==> config.mk <==
export PLATFORM = ihp-sg13g2
export DESIGN_NAME = hazard_forward_ctrl
export DESIGN_NICKNAME = d
export VERILOG_FILES = /design/src/rtl/hazard_forward_ctrl.sv
export SDC_FILE = /design/constraint.sdc
export NUM_CORES = 1
export LEC_CHECK = 0
export BUFFER_PORTS_ARGS = -buffer_cell sg13g2_buf_2
export CAP_MARGIN = 10
export CORE_ASPECT_RATIO = 0.75
export CORE_UTILIZATION = 50
export DETAILED_ROUTE_END_ITERATION = 6
export GPL_TIMING_DRIVEN = 0
export PLACE_DENSITY = 0.76
export SLEW_MARGIN = 5
export SYNTH_ARGS = -nofsm -noshare
export SYNTH_HDL_FRONTEND = slang
export SYNTH_SLANG_ARGS = --single-unit
==> constraint.sdc <==
create_clock -name clk -period 1.7 [get_ports clk]
set_input_delay 0.255 -clock clk [delete_from_list [all_inputs] [get_ports clk]]
set_output_delay 0.255 -clock clk [all_outputs]
set_load 0.05 [all_outputs]
==> src/rtl/hazard_forward_ctrl.sv <==
// Hazard controller for the 5-stage RV32 pipeline.
// Tracks the destination state of the EX and MEM stages, issues registered
// operand-forwarding selects for the EX stage, and generates load-use stalls,
// branch flushes and the multi-cycle hold that wraps an MDU operation in EX.
module hazard_forward_ctrl #(
    parameter int REG_ADDR_W  = 5,
    parameter int STALL_CNT_W = 32
) (
    input  logic                   clk,
    input  logic                   rst,
    input  logic                   id_valid,
    input  logic [REG_ADDR_W-1:0]  id_rs1,
    input  logic [REG_ADDR_W-1:0]  id_rs2,
    input  logic                   id_rs1_used,
    input  logic                   id_rs2_used,
    input  logic [REG_ADDR_W-1:0]  id_rd,
    input  logic                   id_regwrite,
    input  logic                   id_memread,
    input  logic                   id_is_mdu,
    input  logic                   branch_taken_ex,
    input  logic                   mdu_done,
    output logic [1:0]             forward_a,
    output logic [1:0]             forward_b,
    output logic                   pc_write,
    output logic                   if_id_write,
    output logic                   if_id_flush,
    output logic                   id_ex_bubble,
    output logic                   ex_hold,
    output logic                   mdu_start,
    output logic [STALL_CNT_W-1:0] stall_cycles
);

    typedef enum logic {RUN, MDU_WAIT} state_t;

    // What the tracking pipeline does on the coming edge.
    typedef enum logic [1:0] {
        ACT_ADVANCE, // MEM<=EX, EX<=ID, flags<=computed
        ACT_BUBBLE,  // MEM<=EX, EX<=bubble, flags<=00
        ACT_HOLD     // EX frozen, MEM<=bubble, flags held
    } act_t;

    state_t state_reg, state_next;
    act_t   act;

    // EX-stage producer
    logic                  ex_v_reg;
    logic [REG_ADDR_W-1:0] ex_rd_reg;
    logic                  ex_we_reg;
    logic                  ex_mr_reg;
    logic                  ex_mdu_reg;

    // MEM-stage producer. Its load flag is not kept: MEM/WB data already
    // carries the load result, so a load in MEM forwards like any writer.
    logic                  mem_v_reg;
    logic [REG_ADDR_W-1:0] mem_rd_reg;
    logic                  mem_we_reg;

    logic [1:0]             fwd_a_reg;
    logic [1:0]             fwd_b_reg;
    logic [STALL_CNT_W-1:0] stall_cycles_reg;

    logic [1:0][REG_ADDR_W-1:0] src_addr;
    logic [1:0]                 src_used;
    logic [1:0]                 hit_ex;
    logic [1:0]                 hit_mem;
    logic [1:0][1:0]            fwd_next;
    logic                       load_use;

    assign src_addr[0] = id_rs1;
    assign src_addr[1] = id_rs2;
    assign src_used[0] = id_rs1_used;
    assign src_used[1] = id_rs2_used;

    // Per-source match against each producer and the resulting select code.
    // A load in EX never yields 01: its data does not exist until MEM.
    genvar gi;
    generate
        for (gi = 0; gi < 2; gi++) begin : g_src
            assign hit_ex[gi]  = ex_v_reg & ex_we_reg & (ex_rd_reg != '0)
                               & src_used[gi] & (src_addr[gi] == ex_rd_reg);
            assign hit_mem[gi] = mem_v_reg & mem_we_reg & (mem_rd_reg != '0)
                               & src_used[gi] & (src_addr[gi] == mem_rd_reg);
            assign fwd_next[gi] = (hit_ex[gi] & ~ex_mr_reg) ? 2'b01 :
                                  (hit_mem[gi]            ? 2'b10 : 2'b00);
        end
    endgenerate

    assign load_use = (state_reg == RUN) & id_valid & ex_v_reg & ex_mr_reg & (|hit_ex);

    // Pipeline control decode: MDU launch/wait first, then flush, then load-use.
    always_comb begin
        pc_write     = 1'b1;
        if_id_write  = 1'b1;
        if_id_flush  = 1'b0;
        id_ex_bubble = 1'b0;
        ex_hold      = 1'b0;
        mdu_start    = 1'b0;
        act          = ACT_ADVANCE;
        state_next   = state_reg;
        if (state_reg == MDU_WAIT) begin
            if (!mdu_done) begin
                ex_hold     = 1'b1;
                pc_write    = 1'b0;
                if_id_write = 1'b0;
                act         = ACT_HOLD;
            end else begin
                state_next = RUN;
            end
        end else if (ex_v_reg && ex_mdu_reg) begin
            mdu_start   = 1'b1;
            ex_hold     = 1'b1;
            pc_write    = 1'b0;
            if_id_write = 1'b0;
            act         = ACT_HOLD;
            state_next  = MDU_WAIT;
        end else if (branch_taken_ex) begin
            if_id_flush  = 1'b1;
            id_ex_bubble = 1'b1;
            act          = ACT_BUBBLE;
        end else if (load_use) begin
            pc_write     = 1'b0;
            if_id_write  = 1'b0;
            id_ex_bubble = 1'b1;
            act          = ACT_BUBBLE;
        end
    end

    // State, tracking entries, forwarding selects and stall counter.
    always_ff @(posedge clk or posedge rst) begin
        if (rst) begin
            state_reg        <= RUN;
            ex_v_reg         <= 1'b0;
            ex_rd_reg        <= '0;
            ex_we_reg        <= 1'b0;
            ex_mr_reg        <= 1'b0;
            ex_mdu_reg       <= 1'b0;
            mem_v_reg        <= 1'b0;
            mem_rd_reg       <= '0;
            mem_we_reg       <= 1'b0;
            fwd_a_reg        <= 2'b00;
            fwd_b_reg        <= 2'b00;
            stall_cycles_reg <= '0;
        end else begin
            state_reg <= state_next;
            if (!pc_write) begin
                stall_cycles_reg <= stall_cycles_reg + STALL_CNT_W'(1);
            end
            case (act)
                ACT_ADVANCE: begin
                    mem_v_reg  <= ex_v_reg;
                    mem_rd_reg <= ex_rd_reg;
                    mem_we_reg <= ex_we_reg;
                    ex_v_reg   <= id_valid;
                    ex_rd_reg  <= id_rd;
                    ex_we_reg  <= id_regwrite;
                    ex_mr_reg  <= id_memread;
                    ex_mdu_reg <= id_is_mdu;
                    fwd_a_reg  <= fwd_next[0];
                    fwd_b_reg  <= fwd_next[1];
                end
                ACT_BUBBLE: begin
                    mem_v_reg  <= ex_v_reg;
                    mem_rd_reg <= ex_rd_reg;
                    mem_we_reg <= ex_we_reg;
                    ex_v_reg   <= 1'b0;
                    ex_rd_reg  <= '0;
                    ex_we_reg  <= 1'b0;
                    ex_mr_reg  <= 1'b0;
                    ex_mdu_reg <= 1'b0;
                    fwd_a_reg  <= 2'b00;
                    fwd_b_reg  <= 2'b00;
                end
                default: begin
                    mem_v_reg  <= 1'b0;
                    mem_rd_reg <= '0;
                    mem_we_reg <= 1'b0;
                end
            endcase
        end
    end

    assign forward_a    = fwd_a_reg;
    assign forward_b    = fwd_b_reg;
    assign stall_cycles = stall_cycles_reg;

endmodule
==> results of run 1 <==
how the worst min path moves through the flow:
stage                                 startpoint                           end  slack (ns)  cells after the start
CTS                                     id_rd[0]      ex_rd_reg[0]$_DFFE_PP0P_        0.18                      3
finish                                  id_rd[0]      ex_rd_reg[0]$_DFFE_PP0P_        0.19                      3
floorplan                  ex_we_reg$_DFFE_PP0P_          mem_we_reg$_DFF_PP0_        0.27                      1
global placement    stall_cycles[31]$_DFFE_PP0N_  stall_cycles[31]$_DFFE_PP0N_        0.27                      1
global route                            id_rd[1]      ex_rd_reg[1]$_DFFE_PP0P_        0.16                      3
detailed placement  stall_cycles[31]$_DFFE_PP0N_  stall_cycles[31]$_DFFE_PP0N_        0.28                      1
Yosys cell counts, drive strengths merged:
library cell  number
dfrbpq            53
xnor2             36
inv               21
and2              19
nand3             18
xor2              16
nand2             15
nand4             13
o21ai             13
buf                9
nor4               8
and4               7
nand2b             7
nor2               7
a21oi              5
and3               4
a21o               2
mux2               2
a22oi              1
nand3b             1
metal layers:
| layer | global-route usage | share of wire |
|---|---|---|
| Metal5 | 0 | 0 |
| Metal2 | 0.179 | 0.53 |
| Metal4 | 0.00267 | 0.023 |
| Metal3 | 0.117 | 0.45 |
worst reg2reg max path, stage by stage (launching register included):
cell and delay [ns]:
dfrbpq_2 0.21, xor2_1 0.11, nor4_2 0.16, buf_1 0.10, buf_1 0.07, buf_1 0.06, buf_1 0.06, buf_1 0.06
buf_1 0.06, buf_1 0.06, buf_1 0.06, buf_1 0.07, buf_1 0.07, and4_1 0.16, nor2_1 0.05, a21o_1 0.11
what timing repair did:
action / CTS / global route
hold buffers: 0 / 0
endpoints found under the setup margin: 30 / 13
resized for setup: 27 / 17
setup buffers: 22 / 14
pin swaps: 3 / 7
hold endpoints to repair: 0 / 0
stage by stage:
stage	utilization	setup TNS (ns)	total power [mW]	cell area [sq um]
6_report	0.651	0	3.70	6080
5_1_grt	0.651	-0.0938	3.87	6080
4_1_cts	0.636	0	3.61	5940
3_5_place_dp	0.590	-4.82	3.01	5510
3_3_place_gp	0.576	-3.01	2.95	5380
2_1_floorplan	-	0	2.74	4780
power groups by stage:
stage | Clock [mW] | Combinational, mW | Sequential (mW)
floorplan | 0 | 0.495 | 2.24
global placement | 0 | 0.760 | 2.19
detailed placement | 0 | 0.826 | 2.18
CTS | 0.463 | 0.983 | 2.17
global route | 0.514 | 1.16 | 2.20
finish | 0.453 | 1.07 | 2.17
cell families (layout without fill, tap and decap cells):
kind of cell           Yosys count  after routing  synth area share
AO/OA/AOI/OAI                   21             21            0.0429
XOR/XNOR                        52             52             0.158
buffers and inverters           30            156            0.0467
flip-flops                      53             53             0.543
multiplexers                     2              2           0.00759
AND/OR/NAND/NOR                 99             99             0.202
cell type report:
type / count / area (sq um) / share of cell area
plain buffers: 8 / 109 / 0.0179
clock buffers: 9 / 131 / 0.0215
clock inverters: 3 / 16.3 / 0.00269
inverters: 21 / 129 / 0.0212
multi-input cells: 174 / 1990 / 0.328
flip-flops and latches: 53 / 2610 / 0.429
repair buffers: 115 / 1100 / 0.180
==> results.tsv, run 1 <==
stage	metric	value	unit
setup_path	total stage count of the critical path	10	
synthesis	mapped cell area	4780	sq um
clock_network	CTS Buf Count	9	
synthesis	syn_nets	282	
global_route	initial antenna violation count	0	
setup_path	Crit path required time	1.44	ns
synthesis	top cells by area, synth	dfrbpq_1 54%, xnor2_1 11%, xor2_1 4.9%, and2_1 3.6%, nand3_1 3.4%	
drt	via-per-instance ratio	5.55	
global_route	largest net degree at the start of global routing	9	
sta	Fmax	605	MHz
setup_path	Cell Chain, Critical Path	xor2_1, nor4_2, buf_1, a22oi_1, o21ai_1, buf_2, buf_8, inv_8, buf_8, buf_16	
setup_path	r2r worst-path depth	15	
final_layout	Layout Cells excl Fill	383	
clock_network	Root Driver	buf_4	
sta	hold slack	0.186	ns
sta	Setup-failing EPs final	0	
synthesis	number of synthesized register bits	53	
setup_path	critical path peak fanout	4	
setup_path	Worst R2R End	forward_b[1]$_DFFE_PP0P_	
final_layout	commonest non-fill, non-tap cell in the layout	buf_2	
global_route	Global Route Usage Sum	0.0728	
setup_path	Setup crit end kind	primary output	
placed_design	HPWL Detailed	6890	um
flow_run	MaxCap Viol Count	0	
final_layout	area grow syn2layout	27.2	%
drt	antenna viol nets, final	0	
drt	Metal2 wire length	4800	um
floorplan	DIE HEIGHT	120	um
pwr	Peak VDD IR	4.88	mV
synthesis	post-synth top area share	0.543	
setup_path	critical path's slowest cell	dfrbpq_2	
drt	Routed Metal4 length	211	um
setup_path	critical path arrival	1.40	ns
placed_design	worst slack, placed	-0.328	ns
sta	Worst-Margin Slew	0.224	ns
floorplan	Core Region	9340	sq um
floorplan	row cnt	22	
sta	max-fanout violation count	0	
setup_path	Worst path max stage delay	0.21	ns
placed_design	I/O Buffers	66	
final_layout	layout cell share with drive strength beyond 1	0.277	
synthesis	post-synthesis instance total	257	
setup_path	Buf/Inv on CP	6	
pwr	Flop pwr share	0.588	
final_layout	Nets	407	
drt	number of iterations in the first detailed-routing pass	4	
pwr	clock share of power	0.123	
placed_design	# placed instances	341	
pwr	combinational share of power	0.290	
pwr	Power Density	608	nW/um^2
final_layout	Fill cells	459	
drt	Metal3 wire length	4070	um
floorplan	Starting Density	0.512	
setup_path	CP most frequent cell	buf_8	
drt	# DRC	0	
drt	DR WL/cell	23.7	um
drt	via count	2124	
final_layout	highest-count cells in the layout ignoring fill and taps	68 x buf_2, 47 x dfrbpq_1, 42 x buf_1	
sta	Final WS setup	0.0466	ns
sta	Tcrit/Tclk final	0.973	
clock_network	Clock Latency Late Sink	0.24	ns
floorplan	num ports	67	
floorplan	die area	17700	sq um
setup_path	worst setup path end	pc_write	
setup_path	CP startpoint	ex_rd_reg[0]$_DFFE_PP0P_	
clock_network	clock edge transition at the registers on the reported setup and hold paths	0.05	ns
pwr	P_sw	0.976	mW
worst_hold_path	Worst Hold Class	in2reg	
clock_network	CTS tree	done	
sta	RSZ-0062 raised after global routing	true	
pwr	Internal	2.72	mW
synthesis	Yosys warnings	1	
clock_network	H-Tree Depth	3	
global_route	Remaining Overflow, GRT	0	
setup_path	Critical R2R Launch	ex_rd_reg[0]$_DFFE_PP0P_	
sta	max-slew violations	0	
synthesis	Seq/Total Area, Yosys	0.543	
floorplan	Tap Cells	0	
sta	Slew headroom	0.910	
floorplan	Die X	148	um
synthesis	post-synth top area cell	dfrbpq_1	
synthesis	Avg Cell Area, Syn	18.6	sq um
setup_path	Crit path max-delay family	buffers and inverters	
sta	fin crit period	1.65	ns
drt	DR iter-0 viols	96	
final_layout	max reg flops	32	
global_route	first-pass GRT wire length	14300	um
sta	Final Hold Vio Count	0	
global_route	vias in the first global route	2245	
pwr	Sw Ratio	0.264	
clock_network	CTS Buffer Depth	2	
setup_path	crit start category	register	
sta	Max Clock Skew	0.00562	ns
final_layout	ant diodes	0	
run_status	status	finished clean	
setup_path	R2R Setup Slk	0.11	ns
drt	final WL	9080	um
pwr	Pleak	245	nW
clock_network	clock net sink count	53	
setup_path	CP Class	reg2out	
synthesis	Distinct cells, synth	25	
placed_design	gpl congestion	0.513	
(Power assumes the default switching activity.)
==> inputs of run 2 (changes only) <==
ABC_AREA = 1   (was not set)
BUFFER_PORTS_ARGS = -buffer_cell sg13g2_buf_1   (was -buffer_cell sg13g2_buf_2)
CTS_CLUSTER_DIAMETER = 100   (was not set)
==> results.tsv, run 2 <==
stage	metric	value	unit	change
run_status	status	finished clean		
setup_path	CP Class	reg2out		
setup_path	Critical R2R Launch	stall_cycles[1]$_DFFE_PP0N_		
sta	Setup-failing EPs final	0		unchanged
placed_design	I/O Buffers	66		unchanged
setup_path	Cell Chain, Critical Path	buf_1, xor2_1, nor2_1, nand3_1, nand2_2, nand3_1, nand2_2, buf_8, inv_8, buf_8, buf_8		
floorplan	die area	17300	sq um	-2.1%
synthesis	top cells by area, synth	dfrbpq_1 56%, xnor2_1 8.4%, nand3_1 5.9%, nor2_1 4.7%, inv_1 4.1%		
setup_path	Worst path max stage delay	0.22	ns	about the same
sta	Worst-Margin Slew	0.238	ns	+0.0133 ns
setup_path	critical path peak fanout	7		+3
clock_network	clock edge transition at the registers on the reported setup and hold paths	0.05	ns	about the same
sta	RSZ-0062 raised after global routing	true		
global_route	first-pass GRT wire length	13800	um	-3.4%
floorplan	DIE HEIGHT	118	um	-1.0%
drt	antenna viol nets, final	0		unchanged
synthesis	post-synthesis instance total	275		+7.0%
sta	fin crit period	1.61	ns	-0.0469 ns
clock_network	Clock Latency Late Sink	0.23	ns	about the same
final_layout	Layout Cells excl Fill	390		+1.8%
final_layout	commonest non-fill, non-tap cell in the layout	buf_1		
placed_design	HPWL Detailed	7170	um	+4.1%
synthesis	mapped cell area	4640	sq um	-2.8%
drt	Metal3 wire length	4050	um	-0.47%
synthesis	Distinct cells, synth	23		-8.0%
final_layout	Fill cells	464		+1.1%
global_route	initial antenna violation count	0		unchanged
placed_design	# placed instances	356		+4.4%
setup_path	Worst R2R End	stall_cycles[31]$_DFFE_PP0N_		
pwr	Peak VDD IR	9.49	mV	+94%
sta	max-slew violations	0		unchanged
setup_path	critical path's slowest cell	dfrbpq_2		
final_layout	highest-count cells in the layout ignoring fill and taps	100 x buf_1, 47 x dfrbpq_1, 35 x inv_1		
synthesis	Avg Cell Area, Syn	16.9	sq um	-9.2%
drt	# DRC	0		unchanged
pwr	total power	3.89	mW	+5.0%
final_layout	layout cell share with drive strength beyond 1	0.121		-0.156
placed_design	gpl congestion	0.480		-6.4%
sta	Final Hold Vio Count	0		unchanged
floorplan	Core Region	8800	sq um	-5.8%
sta	Fmax	622	MHz	+2.9%
placed_design	worst slack, placed	-0.241	ns	+0.0871 ns
synthesis	post-synth top area share	0.559		+0.0159
drt	via-per-instance ratio	5.37		-3.1%
setup_path	CP startpoint	ex_rd_reg[1]$_DFFE_PP0P_		
pwr	Power Density	685	nW/um^2	+13%
floorplan	row cnt	21		-4.5%
setup_path	Setup crit end kind	primary output		
final_layout	area grow syn2layout	22.1	%	
synthesis	post-synth top area cell	dfrbpq_1		
synthesis	Seq/Total Area, Yosys	0.559		+0.0159
sta	Slew headroom	0.905		-0.00528
drt	Metal2 wire length	4880	um	+1.6%
floorplan	num ports	67		unchanged
synthesis	count leader, synth	dfrbpq_1		
sta	Final WS setup	0.0935	ns	+0.0469 ns
pwr	Pleak	219	nW	-11%
drt	number of iterations in the first detailed-routing pass	4		unchanged
setup_path	Crit path required time	1.44	ns	about the same
setup_path	critical path arrival	1.35	ns	-0.05 ns
sta	Max Clock Skew	0.00723	ns	+0.00161 ns
clock_network	Root Driver	buf_4		
clock_network	clock net sink count	53		unchanged
drt	final WL	9020	um	-0.63%
sta	setup TNS	0	ns	unchanged
drt	DR iter-0 viols	96		unchanged
placed_design	dpl cell area	5230	sq um	-5.0%
global_route	Global Route Usage Sum	0.0711		-0.00167
setup_path	crit start category	register		
synthesis	Synth top cells by count	53 x dfrbpq_1, 35 x inv_1, 30 x nand3_1, 30 x nor2_1, 27 x xnor2_1		
drt	DR WL/cell	23.1	um	-2.4%
drt	Routed Metal4 length	94	um	-55%
synthesis	Post-synth top flop	dfrbpq_1		
final_layout	Finished Cell Area	5670	sq um	-6.7%
sta	max-fanout violation count	0		unchanged
floorplan	Tap Cells	0		unchanged
global_route	Remaining Overflow, GRT	0		unchanged
setup_path	R2R Setup Slk	0.13	ns	+0.02 ns
setup_path	CP most frequent cell	buf_8		
worst_hold_path	Hold Crit Depth	3		unchanged
drt	via count	2095		-1.4%
synthesis	syn_nets	300		+6.4%
worst_hold_path	Hold Crit Endpoint	ex_rd_reg[0]$_DFFE_PP0P_		
final_layout	ant diodes	0		unchanged
floorplan	Starting Density	0.528		+0.0159
synthesis	Yosys warnings	1		unchanged
sta	Tcrit/Tclk final	0.945		-0.0276
final_layout	Nets	414		+1.7%
synthesis	number of synthesized register bits	53		unchanged
floorplan	Die X	146	um	-1.1%
clock_network	CTS tree	done		
global_route	vias in the first global route	2207		-1.7%
flow_run	MaxCap Viol Count	0		unchanged
clock_network	CTS Buffer Depth	2		unchanged
setup_path	r2r worst-path depth	12		-3
worst_hold_path	min-delay src	id_rd[0]		
global_route	largest net degree at the start of global routing	9		unchanged
clock_network	H-Tree Depth	3		unchanged
worst_hold_path	Worst Hold Class	in2reg		
clock_network	CTS Buf Count	9		unchanged
final_layout	max reg flops	32		unchanged
==> run 2: what timing repair did <==
action / 4_1_cts / 5_1_grt
resized for setup: 16 / 18
setup buffers: 2 / 21
hold buffers: 0 / 0
hold endpoints to repair: 0 / 0
endpoints found under the setup margin: 20 / 16
pin swaps: 2 / 10
==> run 2: area by class of cell <==
cell class / instances / area [sq um] / share of cell area
buffer: 4 / 45.4 / 0.00800
clock buffer: 9 / 131 / 0.0230
clock inverter: 3 / 16.3 / 0.00288
inverter: 37 / 221 / 0.0390
multi-input combinational: 181 / 1860 / 0.328
sequential: 53 / 2610 / 0.460
timing repair buffer: 103 / 787 / 0.139
==> run 2: kinds of logic (layout without fill, tap and decap cells) <==
| group | Yosys count | in the layout | share of synthesized area |
|---|---|---|---|
| compound gates | 26 | 26 | 0.0524 |
| buf+inv | 41 | 156 | 0.0504 |
| simple gates | 117 | 117 | 0.219 |
| xor+xnor | 38 | 38 | 0.119 |
| flops | 53 | 53 | 0.559 |
==> run 2: critical path: cells and delay by family, from the launching register on <==
| kind | cells | cell delay [ns] |
|---|---|---|
| DFF | 1 | 0.22 |
| xor gates and xnor gates | 1 | 0.11 |
| buffers and inverters | 5 | 0.37 |
| and+or+nand+nor | 5 | 0.43 |
==> run 2: power by group <==
group | total [mW] | switching (mW) | internal [mW]
Combinational | 1.20 | 0.763 | 0.441
Sequential | 2.23 | 0.176 | 2.05
Clock | 0.451 | 0.251 | 0.201
Total | 3.89 | 1.19 | 2.70
==> run 2: per-stage QoR <==
stage | hold WS, ns | util
detailed placement | 0.275 | 0.594
CTS | 0.186 | 0.618
finish | 0.204 | 0.644
global route | 0.192 | 0.644
global placement | 0.268 | 0.582
floorplan | 0.266 | -
==> run 2: how the worst max path moves through the flow <==
stage / endpoint / slack [ns] / depth (start not counted)
2_1_floorplan: stall_cycles[31]$_DFFE_PP0N_ / 0.08 / 12
3_3_place_gp: stall_cycles[31]$_DFFE_PP0N_ / -0.08 / 2
3_5_place_dp: stall_cycles[31]$_DFFE_PP0N_ / -0.24 / 13
4_1_cts: pc_write / 0.005 / 10
5_1_grt: pc_write / -0.03 / 11
6_report: pc_write / 0.09 / 11
==> run 2: layer usage <==
metal,share of wire,global-route usage,vias up
Metal1,-,-,1157
Metal5,0,0,-
Metal4,0.010,0,0
Metal2,0.54,0.177,911
Metal3,0.45,0.115,27
==> inputs of run 3 (changes only) <==
==> constraint.sdc (replaced) <==
create_clock -name clk -period 1.7 [get_ports clk]
set_input_delay 0.085 -clock clk [delete_from_list [all_inputs] [get_ports clk]]
set_output_delay 0.085 -clock clk [all_outputs]
set_load 0.05 [all_outputs]
==> results.tsv, run 3 (same netlist as run 2, synthesis figures left out) <==
stage	metric	value	unit	change
clock_network	clock edge transition at the registers on the reported setup and hold paths	0.05	ns	about the same
placed_design	gpl congestion	0.480		unchanged
sta	Fmax	634	MHz	+1.8%
global_route	Global Route Usage Sum	0.0708		-0.000348
drt	# DRC	0		unchanged
global_route	Remaining Overflow, GRT	0		unchanged
final_layout	max reg flops	32		unchanged
floorplan	Tap Cells	0		unchanged
sta	Tcrit/Tclk final	0.928		-0.0166
floorplan	Die X	146	um	unchanged
drt	via count	2046		-2.3%
setup_path	crit start category	register		
setup_path	critical path arrival	1.69	ns	+0.34 ns
pwr	Peak VDD IR	7.96	mV	-16%
drt	DR WL/cell	23.3	um	+0.71%
sta	Max Clock Skew	0.00655	ns	-0.000687 ns
sta	max-slew violations	0		unchanged
sta	Worst-Margin Slew	0.237	ns	-0.000992 ns
drt	Metal3 wire length	4050	um	about the same
setup_path	Worst path max stage delay	0.21	ns	about the same
placed_design	I/O Buffers	66		unchanged
global_route	vias in the first global route	2196		-0.50%
drt	via-per-instance ratio	5.40		+0.50%
setup_path	Crit path max-delay family	simple AND/OR/NAND/NOR gates		
sta	Setup-failing EPs final	0		unchanged
final_layout	layout cell share with drive strength beyond 1	0.106		-0.0150
floorplan	Starting Density	0.528		unchanged
drt	DR iter-0 viols	105		+9.4%
setup_path	total stage count of the critical path	13		+2
final_layout	highest-count cells in the layout ignoring fill and taps	90 x buf_1, 46 x dfrbpq_1, 36 x inv_1		
floorplan	row cnt	21		unchanged
setup_path	Critical R2R Launch	stall_cycles[1]$_DFFE_PP0N_		
clock_network	clock net sink count	53		unchanged
placed_design	HPWL Detailed	7170	um	unchanged
setup_path	Cell Chain, Critical Path	nand2_2, nor3_2, buf_1, nand2_2, nor3_2, nand2_1, inv_2, nand2_2, nor2_2, nand3_1, nor3_2, nand3_1, xnor2_1		
clock_network	Root Driver	buf_4		
drt	antenna viol nets, final	0		unchanged
setup_path	CP Class	reg2reg		
setup_path	worst setup path end	stall_cycles[31]$_DFFE_PP0N_		
global_route	first-pass GRT wire length	13700	um	-0.57%
worst_hold_path	Worst Hold Class	in2reg		
clock_network	CTS Buf Count	9		unchanged
setup_path	critical path peak fanout	4		-3
setup_path	Buf/Inv on CP	2		-3
setup_path	Crit path required time	1.81	ns	+0.37 ns
final_layout	commonest non-fill, non-tap cell in the layout	buf_1		
drt	Metal2 wire length	4710	um	-3.4%
pwr	Power Density	684	nW/um^2	-0.11%
setup_path	r2r worst-path depth	13		+1
clock_network	H-Tree Depth	3		unchanged
clock_network	CTS tree	done		
floorplan	DIE HEIGHT	118	um	unchanged
final_layout	Core Util, Final	0.627		-0.0171
pwr	Pleak	227	nW	+3.6%
floorplan	die area	17300	sq um	unchanged
drt	Routed Metal4 length	72	um	-23%
setup_path	Worst R2R End	stall_cycles[31]$_DFFE_PP0N_		
drt	final WL	8830	um	-2.1%
clock_network	Clock Latency Late Sink	0.23	ns	about the same
flow_run	MaxCap Viol Count	0		unchanged
setup_path	critical path's slowest cell	dfrbpq_2		
pwr	total power	3.78	mW	-2.8%
setup_path	R2R Setup Slk	0.12	ns	about the same
drt	number of iterations in the first detailed-routing pass	4		unchanged
setup_path	Setup crit end kind	register		
setup_path	CP startpoint	stall_cycles[1]$_DFFE_PP0N_		
final_layout	Nets	403		-2.7%
final_layout	area grow syn2layout	18.9	%	
final_layout	ant diodes	0		unchanged
global_route	initial antenna violation count	0		unchanged
clock_network	CTS Buffer Depth	2		unchanged
run_status	status	finished clean		
sta	Final Hold Vio Count	0		unchanged
floorplan	num ports	67		unchanged
sta	Slew headroom	0.906		about the same
global_route	largest net degree at the start of global routing	9		unchanged
sta	fin crit period	1.58	ns	-0.0282 ns
sta	max-fanout violation count	0		unchanged
floorplan	Core Region	8800	sq um	unchanged
-- run 3: changes by cell type in the layout (fill, tap and decap cells not counted), moves of 2 or more --
cell,change
buf_8,-2
nor2_2,-5
nor2_1,+5
buf_1,-10
-- run 3: worst min-delay path by stage --
stage,startpoint,endpoint,slack [ns],cells after the start
2_1_floorplan,id_is_mdu,ex_mdu_reg$_DFFE_PP0P_,0.19,2
3_3_place_gp,id_rd[4],ex_rd_reg[4]$_DFFE_PP0P_,0.25,3
3_5_place_dp,id_is_mdu,ex_mdu_reg$_DFFE_PP0P_,0.26,3
4_1_cts,id_rd[0],ex_rd_reg[0]$_DFFE_PP0P_,0.02,3
5_1_grt,id_regwrite,ex_we_reg$_DFFE_PP0P_,0.02,3
6_report,id_rd[0],ex_rd_reg[0]$_DFFE_PP0P_,0.03,3
-- run 3: layer usage --
layer / global-route usage / part of all wire / vias up
Metal4: 0 / 0.0082 / 0
Metal1: - / - / 1130
Metal5: 0 / 0 / -
Metal3: 0.116 / 0.46 / 21
Metal2: 0.174 / 0.53 / 895
-- run 3: power by group --
part / internal, mW / switching (mW)
logic: 0.371 / 0.723
registers: 2.06 / 0.175
clock network: 0.200 / 0.251
-- run 3: tightest hold or removal path, stage by stage --
cell and delay, ns:
buf_1 0.05, nand3_1 0.04, o21ai_1 0.04
-- run 3: what timing repair did --
| item | CTS | global route |
|---|---|---|
| hold buffers | 0 | 0 |
| setup buffers | 2 | 9 |
| pin swaps | 2 | 11 |
| endpoints found under the setup margin | 20 | 23 |
| resized for setup | 9 | 13 |
-- run 3: stage by stage --
stage          setup WS, ns  TNS (ns)  std cells  hold WS [ns]  cell area [sq um]
3_5_place_dp         -0.214     -1.62        356         0.257               5230
6_report              0.122         0        379        0.0267               5520
5_1_grt             -0.0136   -0.0270        379        0.0156               5520
3_3_place_gp         0.0364         0        341         0.254               5120
4_1_cts              0.0184         0        370        0.0164               5410
2_1_floorplan        0.0847         0        275         0.188               4640
-- run 3: final cells by class --
class	instances	area, sq um
Inverter	37	209
Timing Repair Buffer	92	693
Multi-Input combinational cell	181	1830
Buffer	4	29.0
Clock buffer	9	131
Sequential cell	53	2610
Clock inverter	3	16.3
Fill cell	475	3280
